`config.mk`:
```
export PLATFORM = asap7
export DESIGN_NAME = sd_block_read
export DESIGN_NICKNAME = d
export VERILOG_FILES = /design/src/rtl/sd_block_read.sv
export SDC_FILE = /design/constraint.sdc
export NUM_CORES = 1
export LEC_CHECK = 0
export ABC_CLOCK_PERIOD_IN_PS = 400
export BUFFER_PORTS_ARGS = -buffer_cell BUFx4_ASAP7_75t_R
export CAP_MARGIN = 30
export CELL_PAD_IN_SITES_DETAIL_PLACEMENT = 1
export CELL_PAD_IN_SITES_GLOBAL_PLACEMENT = 1
export CORE_ASPECT_RATIO = 0.6
export CORE_MARGIN = 1
export CORE_UTILIZATION = 48
export CORNER = TC
export DETAILED_ROUTE_END_ITERATION = 8
export GPL_TIMING_DRIVEN = 0
export PLACE_DENSITY = 0.91
export SLEW_MARGIN = 20
export SYNTH_ARGS = -nofsm -noshare
export SYNTH_HDL_FRONTEND = slang
export SYNTH_SLANG_ARGS = --single-unit
```
`constraint.sdc`:
```
# times in ps, capacitances in fF
create_clock -name clk -period 400 [get_ports clk]
set_clock_uncertainty 5 [all_clocks]
set_input_delay 20 -clock clk [delete_from_list [all_inputs] [get_ports clk]]
set_output_delay 20 -clock clk [all_outputs]
set_load 0.5 [all_outputs]
```
`src/rtl/sd_block_read.sv`:
```
// sd_block_read: SPI-mode SD single-block reader (CMD17).
// Issues CMD17 for a block, waits for R1 and the 0xFE start token, then
// streams the 512 data bytes out on rd_data/rd_vld. It ends with a one-cycle
// sd_read_ok or sd_read_err pulse.
// Optional build macro SD_BYTE_ADDR_EN: the CMD17 argument becomes
// blk_addr*512 for byte-addressed SDSC cards. Otherwise blk_addr is passed
// unchanged, which suits block-addressed SDHC/SDXC cards.
`timescale 1ns/1ps
module sd_block_read #(
  parameter int CLK_DIV       = 4,
  parameter int RESP_TIMEOUT  = 8,
  parameter int TOKEN_TIMEOUT = 1024
) (
  input  logic        clk,
  input  logic        rst,
  input  logic        init_ok,
  input  logic        sd_ren,
  input  logic [31:0] blk_addr,
  output logic        sd_ck,
  output logic        sd_csn,
  output logic        sd_mosi,
  input  logic        sd_miso,
  output logic [7:0]  rd_data,
  output logic        rd_vld,
  output logic        sd_read_ok,
  output logic        sd_read_err,
  output logic        busy
);

  typedef enum logic [3:0] {
    S_IDLE, S_CMD, S_R1, S_TOKEN, S_DATA, S_CRC,
    S_FINISH, S_ERR, S_DONE_OK, S_DONE_ERR
  } state_t;

  state_t      state;
  logic [15:0] div_cnt;   // clk cycles within one sd_ck half-period
  logic [3:0]  edge_cnt;  // sd_ck edge index within a byte (even = rise)
  logic [6:0]  tx_sh;     // remaining bits of the byte being sent
  logic [6:0]  rx_sh;     // bits received so far in the current byte
  logic [7:0]  rx_byte;   // last complete received byte
  logic [15:0] cnt;       // byte / poll counter of the current state
  logic [31:0] arg;
  logic [7:0]  cmd_next;
  logic        half_done;

  function automatic logic [7:0] cmd_byte(input logic [2:0] idx, input logic [31:0] a);
    case (idx)
      3'd0:    cmd_byte = 8'h51;
      3'd1:    cmd_byte = a[31:24];
      3'd2:    cmd_byte = a[23:16];
      3'd3:    cmd_byte = a[15:8];
      3'd4:    cmd_byte = a[7:0];
      default: cmd_byte = 8'hFF;
    endcase
  endfunction

  // Command byte that follows the one currently on the wire
  always_comb cmd_next = cmd_byte(cnt[2:0] + 3'd1, arg);

  assign half_done = (div_cnt == 16'(CLK_DIV - 1));

  // Transaction FSM with the SPI byte engine; all outputs registered
  always_ff @(posedge clk) begin
    if (rst) begin
      state       <= S_IDLE;
      sd_ck       <= 1'b0;
      sd_csn      <= 1'b1;
      sd_mosi     <= 1'b1;
      rd_data     <= 8'h00;
      rd_vld      <= 1'b0;
      sd_read_ok  <= 1'b0;
      sd_read_err <= 1'b0;
      busy        <= 1'b0;
      div_cnt     <= '0;
      edge_cnt    <= '0;
      tx_sh       <= '1;
      rx_sh       <= '0;
      rx_byte     <= '1;
      cnt         <= '0;
      arg         <= '0;
    end else begin
      rd_vld      <= 1'b0;
      sd_read_ok  <= 1'b0;
      sd_read_err <= 1'b0;
      case (state)
        S_IDLE: begin
          sd_csn  <= 1'b1;
          sd_ck   <= 1'b0;
          sd_mosi <= 1'b1;
          // busy is checked so the terminating pulse cycle cannot accept
          if (sd_ren && init_ok && !busy) begin
`ifdef SD_BYTE_ADDR_EN
            arg <= {blk_addr[22:0], 9'b0};
`else
            arg <= blk_addr;
`endif
            state    <= S_CMD;
            busy     <= 1'b1;
            sd_csn   <= 1'b0;
            sd_mosi  <= 1'b0;      // MSB of 0x51 ready before the first rise
            tx_sh    <= 7'h51;
            div_cnt  <= '0;
            edge_cnt <= '0;
            cnt      <= '0;
          end else begin
            busy <= 1'b0;
          end
        end
        S_DONE_OK: begin
          sd_read_ok <= 1'b1;
          state      <= S_IDLE;
        end
        S_DONE_ERR: begin
          sd_read_err <= 1'b1;
          state       <= S_IDLE;
        end
        default: begin
          if (!half_done) begin
            div_cnt <= div_cnt + 16'd1;
          end else begin
            div_cnt  <= '0;
            sd_ck    <= ~sd_ck;
            edge_cnt <= edge_cnt + 4'd1;
            if (!sd_ck) begin
              // Rising edge: sample MISO; the eighth rise completes a byte
              rx_sh <= {rx_sh[5:0], sd_miso};
              if (edge_cnt == 4'd14) begin
                rx_byte <= {rx_sh, sd_miso};
                if (state == S_DATA) begin
                  rd_data <= {rx_sh, sd_miso};
                  rd_vld  <= 1'b1;
                end
              end
            end else if (edge_cnt != 4'd15) begin
              // Falling edge inside a byte: present the next MOSI bit
              sd_mosi <= tx_sh[6];
              tx_sh   <= {tx_sh[5:0], 1'b1};
            end else begin
              // Falling edge ending a byte: decide what the next byte is.
              // Every byte except command bytes is 0xFF.
              sd_mosi <= 1'b1;
              tx_sh   <= '1;
              case (state)
                S_CMD: begin
                  if (cnt == 16'd5) begin
                    state <= S_R1;
                    cnt   <= '0;
                  end else begin
                    cnt     <= cnt + 16'd1;
                    sd_mosi <= cmd_next[7];
                    tx_sh   <= cmd_next[6:0];
                  end
                end
                S_R1: begin
                  if (rx_byte == 8'h00) begin
                    state <= S_TOKEN;
                    cnt   <= '0;
                  end else if (rx_byte != 8'hFF || cnt == 16'(RESP_TIMEOUT - 1)) begin
                    state  <= S_ERR;
                    sd_csn <= 1'b1;
                  end else begin
                    cnt <= cnt + 16'd1;
                  end
                end
                S_TOKEN: begin
                  if (rx_byte == 8'hFE) begin
                    state <= S_DATA;
                    cnt   <= '0;
                  end else if (rx_byte != 8'hFF || cnt == 16'(TOKEN_TIMEOUT - 1)) begin
                    state  <= S_ERR;
                    sd_csn <= 1'b1;
                  end else begin
                    cnt <= cnt + 16'd1;
                  end
                end
                S_DATA: begin
                  if (cnt == 16'd511) begin
                    state <= S_CRC;
                    cnt   <= '0;
                  end else begin
                    cnt <= cnt + 16'd1;
                  end
                end
                S_CRC: begin
                  if (cnt == 16'd1) begin
                    state  <= S_FINISH;
                    sd_csn <= 1'b1;
                  end else begin
                    cnt <= cnt + 16'd1;
                  end
                end
                S_FINISH: state <= S_DONE_OK;
                S_ERR:    state <= S_DONE_ERR;
                default:  state <= S_IDLE;
              endcase
            end
          end
        end
      endcase
    end
  end

endmodule

```
`asap7_excerpts/config.mk`:
```
# From asap7/config.mk (excerpt)
# A value set with ?= is a default, which the design's own settings replace.
export DONT_USE_CELLS          = *x1p*_ASAP7* *xp*_ASAP7*
export DONT_USE_CELLS          += SDF* ICG*
export MIN_ROUTING_LAYER       ?= M2
export MIN_CLK_ROUTING_LAYER   ?= M4
export MAX_ROUTING_LAYER       ?= M7
```
`asap7_excerpts/tech.lef`:
```
# From asap7/lef/asap7_tech_1x_201209.lef (excerpt)
LAYER M1
  TYPE ROUTING ;
  DIRECTION VERTICAL ;
  PITCH 0.036 ;
  WIDTH 0.018 ;
END M1
LAYER M2
  TYPE ROUTING ;
  DIRECTION HORIZONTAL ;
  WIDTH 0.018 ;
  PITCH 0.045 0.036 ;
END M2
LAYER M3
  TYPE ROUTING ;
  DIRECTION VERTICAL ;
  PITCH 0.036 ;
  WIDTH 0.018 ;
END M3
LAYER M4
  TYPE ROUTING ;
  DIRECTION HORIZONTAL ;
  PITCH 0.048 ;
  WIDTH 0.024 ;
END M4
LAYER M5
  TYPE ROUTING ;
  DIRECTION VERTICAL ;
  PITCH 0.048 ;
  WIDTH 0.024 ;
END M5
LAYER M6
  TYPE ROUTING ;
  DIRECTION HORIZONTAL ;
  PITCH 0.064 ;
  WIDTH 0.032 ;
END M6
LAYER M7
  TYPE ROUTING ;
  DIRECTION VERTICAL ;
  PITCH 0.064 ;
  WIDTH 0.032 ;
  TYPE ROUTING ;
  DIRECTION VERTICAL ;
END M7
# From asap7/lef/asap7sc7p5t_28_R_1x_220121a.lef (excerpt)
SITE asap7sc7p5t
  CLASS CORE ;
  SIZE 0.054 BY 0.270 ;
END asap7sc7p5t
```
`asap7_excerpts/setRC.tcl`:
```
# From asap7/setRC.tcl (excerpt)
# kohm/um and fF/um, for estimates until the routed wires are extracted.
set_layer_rc -layer M2 -resistance 4.62311E-02 -capacitance 1.84542E-01
set_layer_rc -layer M3 -resistance 3.63251E-02 -capacitance 1.53955E-01
set_layer_rc -layer M4 -resistance 2.03083E-02 -capacitance 1.89434E-01
set_layer_rc -layer M5 -resistance 1.93005E-02 -capacitance 1.71593E-01
set_layer_rc -layer M6 -resistance 1.18619E-02 -capacitance 1.76146E-01
set_layer_rc -layer M7 -resistance 1.25311E-02 -capacitance 1.47030E-01
set_wire_rc -signal -resistance 3.23151E-02 -capacitance 1.73323E-01
set_wire_rc -clock -resistance 5.13971E-02 -capacitance 1.44549E-01
```
`asap7_excerpts/cells.lib`:
```
/* Excerpt of the cell library that the flow read, with its values unchanged. Cells: for some kinds
   of gate, the type with the most total area after synthesis of the first run. It also covers part
   of the worst setup path after layout of the first run. Delay tables are given for some arcs of
   that path. Of an arc's conditions, only those that set its delay on the path are kept. The other
   tables are samples, cut to their first index points. Units and nominal conditions, the same in
   each file, are given once. Everything else is left out. */
/* asap7/lib/NLDM/asap7sc7p5t_AO_RVT_TT_nldm_211120.lib.gz */
library (asap7sc7p5t_AO_RVT_TT_nldm_211120) {
  delay_model : table_lookup;
  capacitive_load_unit (1,ff);
  leakage_power_unit : "1pW";
  time_unit : "1ps";
  voltage_unit : "1V";
  nom_temperature : 25;
  nom_voltage : 0.7;
  operating_conditions (PVT_0P7V_25C) {
    process : 1;
    temperature : 25;
    voltage : 0.7;
  }
  lu_table_template (delay_template_7x7_x1) {
    variable_1 : input_net_transition;
    variable_2 : total_output_net_capacitance;
  }
  cell (AO21x2_ASAP7_75t_R) {
    area : 0.10206;
    pin (Y) {
      direction : output;
      function : "(A1 * A2) + (B)";
      timing () {
        related_pin : "B";
        timing_sense : positive_unate;
        timing_type : combinational;
        when : "(!A1 * A2)";
        cell_fall (delay_template_7x7_x1) {
          index_1 ("5, 10, 20, 40, 80, 160, 320");
          index_2 ("1.44, 2.88, 5.76, 11.52, 23.04, 46.08, 92.16");
          values ( \
            "25.3696, 28.8538, 34.6081, 44.69, 63.7281, 101.22, 175.987", \
            "26.6295, 30.1124, 35.8648, 45.9498, 64.9904, 102.484, 177.252", \
            "29.1894, 32.6963, 38.4512, 48.5355, 67.5817, 105.079, 179.854", \
            "34.1224, 37.5864, 43.2999, 53.4148, 72.4574, 109.941, 184.702", \
            "41.351, 45.0152, 50.9748, 61.3728, 80.532, 118.021, 192.775", \
            "52.1815, 56.1485, 62.4255, 72.9773, 92.2579, 129.884, 204.626", \
            "67.6085, 72.0037, 78.7969, 89.6165, 109.178, 146.751, 221.601" \
          );
        }
      }
    }
    pin (A1) {
      direction : input;
      capacitance : 0.556339;
    }
    pin (A2) {
      direction : input;
      capacitance : 0.5718;
    }
    pin (B) {
      direction : input;
      capacitance : 0.572446;
    }
  }
}
/* asap7/lib/NLDM/asap7sc7p5t_OA_RVT_TT_nldm_211120.lib.gz */
library (asap7sc7p5t_OA_RVT_TT_nldm_211120) {
  power_lut_template (power_template_7x7_x1) {
    variable_1 : input_transition_time;
    variable_2 : total_output_net_capacitance;
  }
  cell (OA211x2_ASAP7_75t_R) {
    area : 0.11664;
    leakage_power () {
      value : 158.446;
    }
    pin (Y) {
      direction : output;
      function : "(A1 * B * C) + (A2 * B * C)";
      internal_power () {
        related_pin : "C";
        when : "(!A1 * A2 * B)";
        rise_power (power_template_7x7_x1) {
          index_1 ("5, 10, 20");
          index_2 ("1.44, 2.88");
          values ( \
            "0.182451, 0.188444", \
            "0.18054, 0.186668", \
            "0.179179, 0.184837" \
          );
        }
      }
    }
    pin (A1) {
      direction : input;
      capacitance : 0.488092;
    }
    pin (A2) {
      direction : input;
      capacitance : 0.516908;
    }
    pin (B) {
      direction : input;
      capacitance : 0.393812;
    }
    pin (C) {
      direction : input;
      capacitance : 0.404454;
    }
  }
}
/* asap7/lib/NLDM/asap7sc7p5t_SEQ_RVT_TT_nldm_220123.lib */
library (asap7sc7p5t_SEQ_RVT_TT_nldm_220123) {
  lu_table_template (delay_template_7x7) {
    variable_1 : input_net_transition;
    variable_2 : total_output_net_capacitance;
  }
  power_lut_template (passive_power_template_7x1) {
    variable_1 : input_transition_time;
  }
  cell (DFFHQNx1_ASAP7_75t_R) {
    area : 0.2916;
    leakage_power () {
      value : 229.737;
    }
    pin (QN) {
      direction : output;
      function : "IQN";
      timing () {
        related_pin : "CLK";
        timing_sense : non_unate;
        timing_type : rising_edge;
        cell_fall (delay_template_7x7) {
          index_1 ("5, 10, 20, 40, 80, 160, 320");
          index_2 ("0.72, 1.44, 2.88, 5.76, 11.52, 23.04, 46.08");
          values ( \
            "45.3965, 50.6291, 58.9449, 71.3712, 92.0028, 130.155, 205.035", \
            "47.1353, 52.3665, 60.6831, 73.1098, 93.7363, 131.906, 206.78", \
            "50.4067, 55.6394, 63.9543, 76.3841, 97.0178, 135.181, 210.049", \
            "56.0443, 61.2689, 69.5821, 82.014, 102.663, 140.816, 215.688", \
            "63.7522, 69.0054, 77.3232, 89.7627, 110.403, 148.556, 223.446", \
            "74.2208, 79.4393, 87.7537, 100.194, 120.85, 159.017, 233.905", \
            "88.24, 93.4425, 101.744, 114.199, 134.848, 173.039, 247.907" \
          );
        }
      }
    }
    pin (CLK) {
      direction : input;
      capacitance : 0.474736;
      internal_power () {
        when : "(!D * !QN)";
        fall_power (passive_power_template_7x1) {
          index_1 ("5, 10");
          values ( \
            "0.573837, 0.570405" \
          );
        }
      }
    }
    pin (D) {
      direction : input;
      capacitance : 0.558822;
    }
    ff (IQN,IQNN) {
      clocked_on : "CLK";
      next_state : "!D";
    }
  }
}
/* asap7/lib/NLDM/asap7sc7p5t_SIMPLE_RVT_TT_nldm_211120.lib.gz */
library (asap7sc7p5t_SIMPLE_RVT_TT_nldm_211120) {
  lu_table_template (delay_template_7x7_x1) {
    variable_1 : input_net_transition;
    variable_2 : total_output_net_capacitance;
  }
  cell (NAND2x1_ASAP7_75t_R) {
    area : 0.08748;
    leakage_power () {
      value : 91.2355;
    }
    pin (Y) {
      direction : output;
      function : "(!A) + (!B)";
    }
    pin (A) {
      direction : input;
      capacitance : 0.990183;
    }
    pin (B) {
      direction : input;
      capacitance : 0.990331;
    }
  }
  cell (OR3x1_ASAP7_75t_R) {
    area : 0.08748;
    pin (Y) {
      direction : output;
      function : "(A) + (B) + (C)";
      timing () {
        related_pin : "B";
        timing_sense : positive_unate;
        timing_type : combinational;
        cell_fall (delay_template_7x7_x1) {
          index_1 ("5, 10, 20, 40, 80, 160, 320");
          index_2 ("0.72, 1.44, 2.88, 5.76, 11.52, 23.04, 46.08");
          values ( \
            "27.4302, 31.0292, 36.947, 47.2419, 66.3424, 103.807, 178.462", \
            "28.5706, 32.1562, 38.094, 48.3869, 67.5059, 104.964, 179.622", \
            "30.9661, 34.5532, 40.4876, 50.7821, 69.9154, 107.366, 182.025", \
            "35.4464, 39.0772, 45.0603, 55.3883, 74.5117, 111.955, 186.613", \
            "42.1911, 46.0072, 52.2006, 62.8343, 82.1971, 119.682, 194.327", \
            "52.2049, 56.285, 62.7755, 73.5906, 93.0974, 131.046, 205.641", \
            "67.7803, 72.1708, 79.2073, 90.3937, 110.074, 147.822, 223.104" \
          );
        }
      }
    }
    pin (A) {
      direction : input;
      capacitance : 0.591509;
    }
    pin (B) {
      direction : input;
      capacitance : 0.553062;
    }
    pin (C) {
      direction : input;
      capacitance : 0.553348;
    }
  }
}
```
=== The excerpt's cells in the synthesized netlist of the first run ===
{| class="wikitable"
|+ Cells by type
! cell type !! count !! area (sq um)
|-
| DFFHQNx1 || 109 || 31.784
|-
| OA211x2 || 71 || 8.281
|-
| NAND2x1 || 85 || 7.436
|-
| OR3x1 || 38 || 3.324
|-
| AO21x2 || 1 || 0.102
|-
| types not in the excerpt (30) || 373 || 33.286
|-
| total || 677 || 84.214
|}

=== Cell delays on the worst setup path of the routed design of the first run ===
Extracted parasitics: loads include the wires, and delays are computed at the effective capacitance, not at the whole load.

* Path kind: register -> register
* Launch clock arrival: 69.5 ps

{| class="wikitable"
|+ Arc by arc
! cell type !! pins !! edges !! wire delay to the input (ps) !! input slew (ps) !! fanout !! load (fF) !! cell delay (ps)
|-
| DFFHQNx1 || CLK to QN || rise to fall || 0.0 || 34.2 || 3 || 3.04 || 68.5
|-
| OR4x1 || A to Y || fall to fall || 0.3 || 36.5 || 2 || 1.39 || 43.3
|-
| OR5x1 || E to Y || fall to fall || 0.1 || 19.1 || 2 || 3.95 || 63.8
|-
| AO21x2 || B to Y || fall to fall || 1.5 || 41.5 || 3 || 3.42 || 38.7
|-
| AOI221x1 || B2 to Y || fall to rise || 0.5 || 19.1 || 4 || 3.68 || 34.2
|-
| NAND2x1 || B to Y || rise to fall || 0.4 || 57.7 || 7 || 6.65 || 39.8
|-
| BUFx6f || A to Y || fall to fall || 0.6 || 54.2 || 10 || 9.20 || 34.0
|-
| OR3x1 || B to Y || fall to fall || 0.2 || 18.6 || 1 || 1.27 || 33.3
|-
| AOI21x1 || A2 to Y || fall to rise || 0.2 || 16.1 || 1 || 0.61 || 12.7
|}

* Data arrival time: 441.7 ps
* Data required time: 449.6 ps
* Path slack: 7.9 ps

==> impl_metrics.py, run 1 <==
metrics = {
    "floorplanning": {
        "die_height_um": 12.3,
        "io_pins": 52,
        "die_x_um": 19.1,
        "start_util_pct": 49.4,
        "core_sq_um": 170,
        "rows": 37,
        "dieArea_sq_um": 234,
    },
    "placed_design": {
        "portBuffers": 50,
        "gp_congestion": 0.609,
        "dp.final_hpwl_mm": 1.50,
    },
    "drt": {
        "wl_per_cell_um": 2.50,
        "via_count": 6969,
        "drt_first_pass_iters": 4,
        "drtIter0Drc": 198,
        "drc": 0,
        "wl_m3_mm": 1.06,
        "wl_m2_um": 884,
        "routed_wl_mm": 2.21,
        "vias_per_cell": 7.88,
        "antenna_left": 0,
        "wl_m4_um": 229,
    },
    "status": {
        "status": "finished clean",
    },
    "logic_synthesis": {
        "yosysWarnings": 1,
        "syn_inst": 677,
        "ys_top_cells_by_count": "DFFHQNx1 (109), NAND2x1 (85), INVx1 (76), OA211x2 (71), AO21x1 (57)",
        "synth_nets": 714,
        "synth_top_area_share_pct": 37.7,
        "synthTopCellsByArea": "DFFHQNx1 (38%), OA211x2 (9.8%), NAND2x1 (8.8%)",
        "synth_top_area_cell": "DFFHQNx1",
        "yosysMostFrequentCell": "DFFHQNx1",
        "synth_cell_types": 35,
        "avgSynthCellArea_sq_um": 0.124,
        "synth-seq-area-share_pct": 37.7,
        "synth_flop_cell": "DFFHQNx1",
        "synthArstFlopShare_pct": 0,
        "ys_ff_latch": 109,
        "syn_area_sq_um": 84.2,
    },
    "worst_setup_path": {
        "path_cells": "OR4x1, OR5x1, AO21x2, AOI221x1, NAND2x1, BUFx6f, OR3x1, AOI21x1",
        "cp_max_fo": 10,
        "cp-startpoint": "rx_byte[3]",
        "cp-start-kind": "flip-flop",
        "cpPeakStageDelay_ps": 69,
        "end_kind": "flip-flop",
        "r2r_cells": 8,
        "cp_data_arrival_time_ps": 442,
        "r2r_end": "cnt[1]",
        "crit_type": "reg -> reg",
        "slowest_stage": "DFFHQNx1",
        "timing.rr.start": "rx_byte[3]",
        "r2r_setup_slack_ps": 8,
        "crit_required_ps": 450,
    },
    "timing": {
        "fin_tns_setup_ps": 0,
        "setup_viol": 0,
        "tightestPinTransition_ps": 84.3,
        "post-route-min-period_ps": 392,
        "slew_headroom_pct": 73.7,
        "rsz0062_at_grt": "no",
        "final_hold_viol_count": 0,
        "fmax_mhz": 2550,
        "period_share_pct": 98.0,
        "drv_slew": 0,
    },
    "hold_path": {
        "hold_path_depth": 4,
        "whs_endpoint": "sd_read_err",
        "hold_class": "in -> reg",
        "hold_path_startpoint": "rst",
    },
    "cts": {
        "cts_tree": "done",
        "cts_buffers": 9,
        "htreeDepth": 3,
        "path_clk_slew_ps": 34,
        "max-clock-path-buffers": 2,
        "cts_root_buf": "BUFx4",
        "clkSinkCount": 109,
        "clk_latency_ps": 72,
    },
    "global_routing": {
        "overflow": 0,
        "grt_max_degree": 20,
        "grt_usage_pct": 11.7,
        "grt_pass1_vias": 6640,
        "grt_pass1_wl_mm": 3.49,
    },
    "layout": {
        "area_growth_syn_to_layout_pct": 17.0,
        "post-route-util_pct": 57.8,
        "layout.nets": 843,
        "final.fill_count": 1244,
        "drive_above_1_share_pct": 39.5,
        "antenna_cells": 0,
    },
    "power_and_ir_drop": {
        "power.density_nw_per_um2": 11100,
        "p_leak_nw": 94.5,
        "ir_drop_mv": 3.50,
    },
    "job": {
        "drv_cap": 0,
    },
}
## critical path, delay by kind of cell, from the launching register on
kind	cells	cell delay, ps
buf+inv	1	34
flops	1	69
compound gates	3	86
simple gates	4	180
## layout make-up
class	count	area, sq um	area share [%]
repair buffers	118	10.1	10.2
clock buffers	9	0.919	0.932
plain buffers	43	3.44	3.49
inverters	76	3.32	3.37
flip-flops and latches	109	31.8	32.2
well taps	74	2.16	2.19
multi-input cells	449	45.8	46.5
clock inverters	6	1.06	1.08
## cell families (layout without fill, tap and decap cells)
group	count (synthesis)	in the layout	share of synthesized area, %
AOI/OAI and AO/OA	200	200	26.6
DFF	109	109	37.7
xor gates and xnor gates	6	6	1.14
buffers and inverters	119	252	8.03
and+or+nand+nor	243	243	26.5
## worst max-delay path by stage
stage | endpoint | slack, ps | cells after the start
2_1_floorplan | rd_data[0] | 45 | 8
3_5_place_dp | rd_data[6] | 6 | 8
5_1_grt | cnt[8] | 2 | 9
3_3_place_gp | rd_data[0] | 15 | 8
4_1_cts | rd_data[6] | 4 | 8
6_report | cnt[1] | 8 | 8
## layer usage
layer | vias up | GRT usage, % | part of all wire (%)
M7 | - | 0 | 0
M6 | 0 | 0 | 0
M5 | 0 | 1.76 | 1.7
M4 | 45 | 2.95 | 10
M3 | 484 | 23.4 | 48
M2 | 3815 | 28.4 | 40
M1 | 2625 | - | -
## sequential cells by signal, summed over array words and instances (netlist names), 4 cells and up
register and count:
arg 32, cnt 16, div_cnt 16, edge_cnt 4, rd_data 8, rx_byte 8
rx_sh 7, state 4, tx_sh 7
## through the flow
step	instance area, sq um	hold slack [ps]	total power, mW	setup slack, ps	instances
after global placement	91.5	58.3	0.902	14.7	801
after detailed placement	91.5	58.4	0.912	5.53	801
after global routing	98.6	0.114	1.12	2.15	884
after floorplan	84.2	34.4	0.833	44.7	677
after CTS	98.3	0.415	1.08	4.10	883
final	98.6	2.43	1.09	7.89	884
## cells in the final DEF (no fill, tap or decap), types with 4 or more instances in the layout
master and count:
DFFHQNx1 109, NOR2x1 22, BUFx6f 4, OR3x1 38, OR5x1 7, AND2x2 17, OA211x2 71, OA22x2 5
OAI21x1 11, BUFx4 59, AO21x1 57, AOI21x1 16, OR4x1 13, INVx1 76, AND4x1 21, XNOR2x2 5
BUFx2 105, AO221x1 6, NAND2x1 85, AND3x1 20, OR2x2 14, OA21x2 23
## power breakdown
group          total (mW)  internal [mW]  switching, mW
Clock               0.173         0.0522          0.121
Combinational       0.504          0.227          0.277
Sequential          0.414          0.386         0.0278
## repair_timing
item | in CTS | in global routing
setup endpoints to repair | 0 | 2
hold buffers | 67 | 0
setup buffers | 0 | 1
resized for setup | 0 | 1
hold endpoints to repair | 37 | 0
(Power assumes the default switching activity.)
==> run 2, diff against run 1 <==
- HOLD_SLACK_MARGIN: not set -> 3.0
==> impl_metrics.py, run 2 (synthesized netlist as in run 1, its figures left out) <==
metrics = {
    "floorplanning": {
        "die_height_um": 12.3,
        "core_sq_um": 170,
        "io_pins": 52,
        "dieArea_sq_um": 234,
        "die_x_um": 19.1,
        "start_util_pct": 49.4,
        "rows": 37,
    },
    "power_and_ir_drop": {
        "switching_power_mw": 0.425,
        "p_sw_share_pct": 39.0,
        "p_comb_share_pct": 46.2,
        "ir_drop_mv": 3.48,
        "p_seq_share_pct": 38.0,
        "p_int_mw": 0.666,
        "p_leak_nw": 94.6,
        "clkPwrFrac_pct": 15.8,
        "power.density_nw_per_um2": 11100,
        "p_total_mw": 1.09,
    },
    "placed_design": {
        "place_ws_ps": 5.53,
        "dp.final_hpwl_mm": 1.50,
        "gp_congestion": 0.609,
        "dp.cells": 801,
        "post_dp_cell_area_sq_um": 91.5,
        "portBuffers": 50,
    },
    "job": {
        "drv_cap": 0,
    },
    "worst_setup_path": {
        "path_cells": "OR4x1, OR5x1, AO21x2, AOI221x1, NAND2x1, BUFx6f, OR3x1, AOI21x1",
        "slowest_stage": "DFFHQNx1",
        "r2r_cells": 8,
        "end_kind": "flip-flop",
        "r2r_end": "cnt[1]",
        "crit_type": "reg -> reg",
        "cp_max_fo": 10,
        "timing.rr.start": "rx_byte[3]",
        "cp-start-kind": "flip-flop",
        "crit_required_ps": 450,
        "cp_data_arrival_time_ps": 442,
        "r2r_setup_slack_ps": 8,
        "cp-startpoint": "rx_byte[3]",
        "cpPeakStageDelay_ps": 69,
    },
    "timing": {
        "drv_slew": 0,
        "fin_tns_setup_ps": 0,
        "rsz0062_at_grt": "no",
        "tightestPinTransition_ps": 84.1,
        "period_share_pct": 97.9,
        "setup_viol": 0,
        "slew_headroom_pct": 73.7,
        "post-route-min-period_ps": 392,
        "fin_ws_ps": 8.41,
        "fmax_mhz": 2550,
        "final_hold_viol_count": 0,
    },
    "drt": {
        "drt_first_pass_iters": 4,
        "routed_wl_mm": 2.21,
        "drc": 0,
        "vias_per_cell": 7.89,
        "drtIter0Drc": 225,
        "antenna_left": 0,
        "wl_m2_um": 875,
        "via_count": 6987,
        "wl_m3_mm": 1.05,
        "wl_per_cell_um": 2.49,
        "wl_m4_um": 238,
    },
    "layout": {
        "layout.nets": 845,
        "final_area_sq_um": 98.7,
        "reg_top3": "arg (32), cnt (16), div_cnt (16)",
        "final.fill_count": 1247,
        "regArea_sq_um": 31.8,
        "final_cell_mix": "DFFHQNx1 (109), BUFx2 (107), NAND2x1 (85)",
        "area_growth_syn_to_layout_pct": 17.2,
        "final_common_cell": "DFFHQNx1",
        "multi_input_area_sq_um": 45.8,
        "largest_reg_flops": 32,
        "largest-register": "arg",
        "layout.cells.non_filler": 886,
        "antenna_cells": 0,
        "drive_above_1_share_pct": 39.7,
    },
    "status": {
        "status": "finished clean",
    },
    "cts": {
        "max-clock-path-buffers": 2,
        "htreeDepth": 3,
        "clkSinkCount": 109,
        "clk_latency_ps": 72,
        "cts_tree": "done",
        "cts_buffers": 9,
        "path_clk_slew_ps": 38,
        "cts_root_buf": "BUFx4",
    },
    "hold_path": {
        "whs_endpoint": "arg[19]",
        "hold_class": "in -> reg",
        "hold_path_startpoint": "blk_addr[19]",
        "hold_path_depth": 4,
    },
    "global_routing": {
        "overflow": 0,
        "grt_pass1_vias": 6640,
        "grt_pass1_wl_mm": 3.49,
        "grt_usage_pct": 11.7,
        "grt_max_degree": 20,
    },
}
run 2: cell types whose count changed in the layout (fill, tap and decap cells not counted), sizes merged:
cell	before	now
BUF	170	172
run 2: critical path: cells and delay by family (launching register included):
family          cells  cell delay, ps
simple gates        4             180
flops               1              69
compound gates      3              85
buf+inv             1              34
run 2: area by class of cell:
cell class | count | share of cell area, %
multi-input cells | 449 | 46.4
plain buffers | 43 | 3.49
clock buffers | 9 | 0.931
repair buffers | 120 | 10.4
inverters | 76 | 3.37
clock inverters | 6 | 1.08
flip-flops and latches | 109 | 32.2
well taps | 74 | 2.19
run 2: how the worst max path moves through the flow:
stage / end / slack (ps) / cells past startpoint
after floorplan: rd_data[0] / 45 / 8
after global placement: rd_data[0] / 15 / 8
after detailed placement: rd_data[6] / 6 / 8
after CTS: rd_data[6] / 4 / 8
after global routing: cnt[8] / 2 / 9
final: cnt[1] / 8 / 8
run 2: power by group through the flow:
stage	Combinational, mW	Clock, mW	Sequential, mW
after floorplan	0.410	0	0.423
after CTS	0.497	0.172	0.413
after global placement	0.475	0	0.427
final	0.504	0.173	0.414
after detailed placement	0.484	0	0.428
after global routing	0.526	0.182	0.416
run 2: what timing repair did:
item	in CTS	in global routing
hold endpoints to repair	37	0
hold buffers	69	0
endpoints found under the setup margin	0	2
gates resized for setup	0	1
setup buffers	0	1
run 2: per-layer routing:
layer / vias up / part of all wire (%) / GRT usage, %
M1: 2629 / - / -
M2: 3819 / 40 / 28.4
M3: 492 / 48 / 23.4
M4: 47 / 11 / 2.95
M5: 0 / 1.7 / 1.76
M6: 0 / 0 / 0
M7: - / 0 / 0
run 2: per-stage QoR:
| step | hold slack [ps] | utilization, % |
|---|---|---|
| floorplan | 34.4 | - |
| global placement | 58.3 | 53.7 |
| detailed placement | 58.4 | 53.7 |
| CTS | 11.1 | 57.8 |
| global route | 8.97 | 57.9 |
| finish | 10.7 | 57.9 |
==> run 3, diff against run 2 <==
- BUFFER_PORTS_ARGS: -buffer_cell BUFx4_ASAP7_75t_R -> -buffer_cell BUFx2_ASAP7_75t_R
- CELL_PAD_IN_SITES_DETAIL_PLACEMENT: 1 -> 2
- CELL_PAD_IN_SITES_GLOBAL_PLACEMENT: 1 -> 2
- CORE_UTILIZATION: 48 -> 40
==> impl_metrics.py, run 3 (synthesized netlist as in run 1, its figures left out) <==
metrics = {
    "timing": {
        "fin_ws_ps": 0.274,
        "setup_viol": 0,
        "post-route-min-period_ps": 400,
        "fmax_mhz": 2500,
        "whs_ps": 14.4,
        "drv_slew": 0,
        "tightestPinTransition_ps": 87.1,
        "period_share_pct": 99.9,
        "final_hold_viol_count": 0,
        "fin_tns_setup_ps": 0,
        "slew_headroom_pct": 72.8,
    },
    "power_and_ir_drop": {
        "clkPwrFrac_pct": 17.9,
        "switching_power_mw": 0.483,
        "p_sw_share_pct": 40.3,
        "p_comb_share_pct": 47.2,
        "p_leak_nw": 96.9,
        "p_seq_share_pct": 34.9,
        "ir_drop_mv": 3.53,
        "power.density_nw_per_um2": 11900,
        "p_int_mw": 0.714,
    },
    "drt": {
        "wl_per_cell_um": 3.28,
        "antenna_left": 0,
        "drc": 0,
        "drtIter0Drc": 159,
        "routed_wl_mm": 3.06,
        "vias_per_cell": 8.29,
        "via_count": 7722,
        "drt_first_pass_iters": 4,
    },
    "hold_path": {
        "whs_endpoint": "rd_data[0]",
        "hold_path_depth": 4,
        "hold_path_startpoint": "sd_miso",
        "hold_class": "in -> reg",
    },
    "floorplanning": {
        "rows": 41,
        "die_height_um": 13.2,
        "core_sq_um": 207,
        "dieArea_sq_um": 274,
        "io_pins": 52,
        "start_util_pct": 40.7,
        "die_x_um": 20.7,
    },
    "cts": {
        "htreeDepth": 3,
        "cts_buffers": 9,
        "max-clock-path-buffers": 2,
        "cts_tree": "done",
        "path_clk_slew_ps": 38,
        "cts_root_buf": "BUFx4",
        "clk_latency_ps": 73,
        "clkSinkCount": 109,
    },
    "global_routing": {
        "grt_pass1_wl_mm": 4.07,
        "grt_pass1_vias": 7057,
        "overflow": 0,
        "grt_max_degree": 21,
        "grt_usage_pct": 11.9,
    },
    "status": {
        "status": "finished clean",
    },
    "worst_setup_path": {
        "path_cells": "OR3x2, OR2x2, BUFx6f, OR5x1, AOI22x1, NAND2x2, BUFx6f, OR3x1, AOI21x1",
        "cp-start-kind": "flip-flop",
        "timing.rr.start": "edge_cnt[1]",
        "end_kind": "flip-flop",
        "r2r_setup_slack_ps": 0.3,
        "r2r_cells": 9,
        "cpPeakStageDelay_ps": 74,
        "cp_data_arrival_time_ps": 453,
        "cp_top_family": "simple AND/OR/NAND/NOR gates",
        "slowest_stage": "DFFHQNx1",
        "crit_required_ps": 453,
        "crit_type": "reg -> reg",
        "r2r_end": "cnt[1]",
        "cp_common_cell": "BUFx6f",
        "worst-path-stages": 9,
        "cp_max_fo": 10,
        "critPathBufInv": 2,
    },
    "job": {
        "drv_cap": 0,
    },
    "layout": {
        "area_growth_syn_to_layout_pct": 19.8,
        "layout.nets": 882,
        "final_cell_mix": "BUFx2 (188), DFFHQNx1 (108), NAND2x1 (84)",
        "largest-register": "arg",
        "layout.cells.non_filler": 932,
        "largest_reg_flops": 32,
        "reg_top3": "arg (32), cnt (16), div_cnt (16)",
        "antenna_cells": 0,
        "drive_above_1_share_pct": 42.6,
        "final_common_cell": "BUFx2",
    },
    "placed_design": {
        "gp_congestion": 0.561,
        "place_ws_ps": 8.75,
        "portBuffers": 50,
        "dp.cells": 809,
        "dp.final_hpwl_mm": 1.61,
    },
}
[run 3: stage by stage]
stage / utilization, % / area [sq um] / power [mW]
2_1_floorplan: - / 84.2 / 0.833
3_3_place_gp: 43.6 / 90.3 / 0.903
3_5_place_dp: 43.6 / 90.3 / 0.912
4_1_cts: 48.3 / 100 / 1.14
5_1_grt: 48.8 / 101 / 1.22
6_report: 48.8 / 101 / 1.20
[run 3: repair_timing]
item                       in CTS  in global routing
resized for setup               0                  3
hold endpoints to repair       38                  1
hold buffers                   99                  1
setup endpoints to repair       0                 11
setup buffers                   0                  7
[run 3: tightest hold or removal path, cell delays in order]
cell,delay [ps]
BUFx2,16
BUFx2,20
BUFx2,20
OA211x2,32
[run 3: layout make-up]
| type | count | area (sq um) |
|---|---|---|
| well taps | 82 | 2.39 |
| clock buffers | 11 | 1.47 |
| flip-flops and latches | 109 | 31.8 |
| fillers | 1355 | 106 |
| repair buffers | 157 | 11.6 |
| clock inverters | 5 | 1.02 |
| plain buffers | 43 | 3.44 |
| inverters | 76 | 3.32 |
| multi-input cells | 449 | 45.9 |
[run 3: power by group through the flow]
stage,combinational (mW),sequential [mW],clock [mW]
after floorplan,0.410,0.423,0
after global placement,0.475,0.428,0
after detailed placement,0.484,0.428,0
after CTS,0.519,0.413,0.211
after global routing,0.579,0.418,0.222
final,0.565,0.417,0.214
[run 3: worst max path at each step]
| stage | start | end | slack, ps |
|---|---|---|---|
| 2_1_floorplan | div_cnt[4] | rd_data[0] | 45 |
| 3_3_place_gp | div_cnt[4] | rd_data[0] | 11 |
| 3_5_place_dp | div_cnt[4] | rd_data[6] | 9 |
| 4_1_cts | div_cnt[4] | rd_data[0] | 3 |
| 5_1_grt | edge_cnt[1] | cnt[1] | -6 |
| 6_report | edge_cnt[1] | cnt[1] | 0.3 |
[run 3: routing by layer]
metal	track usage (%)	share of wire (%)	up-vias	routed length, um
M4	2.97	9.7	77	295
M3	25.8	51	600	1550
M6	0.799	0.23	0	7
M1	-	-	2705	-
M2	26.1	36	4336	1120
M7	0	0	-	0
M5	1.92	2.8	4	86
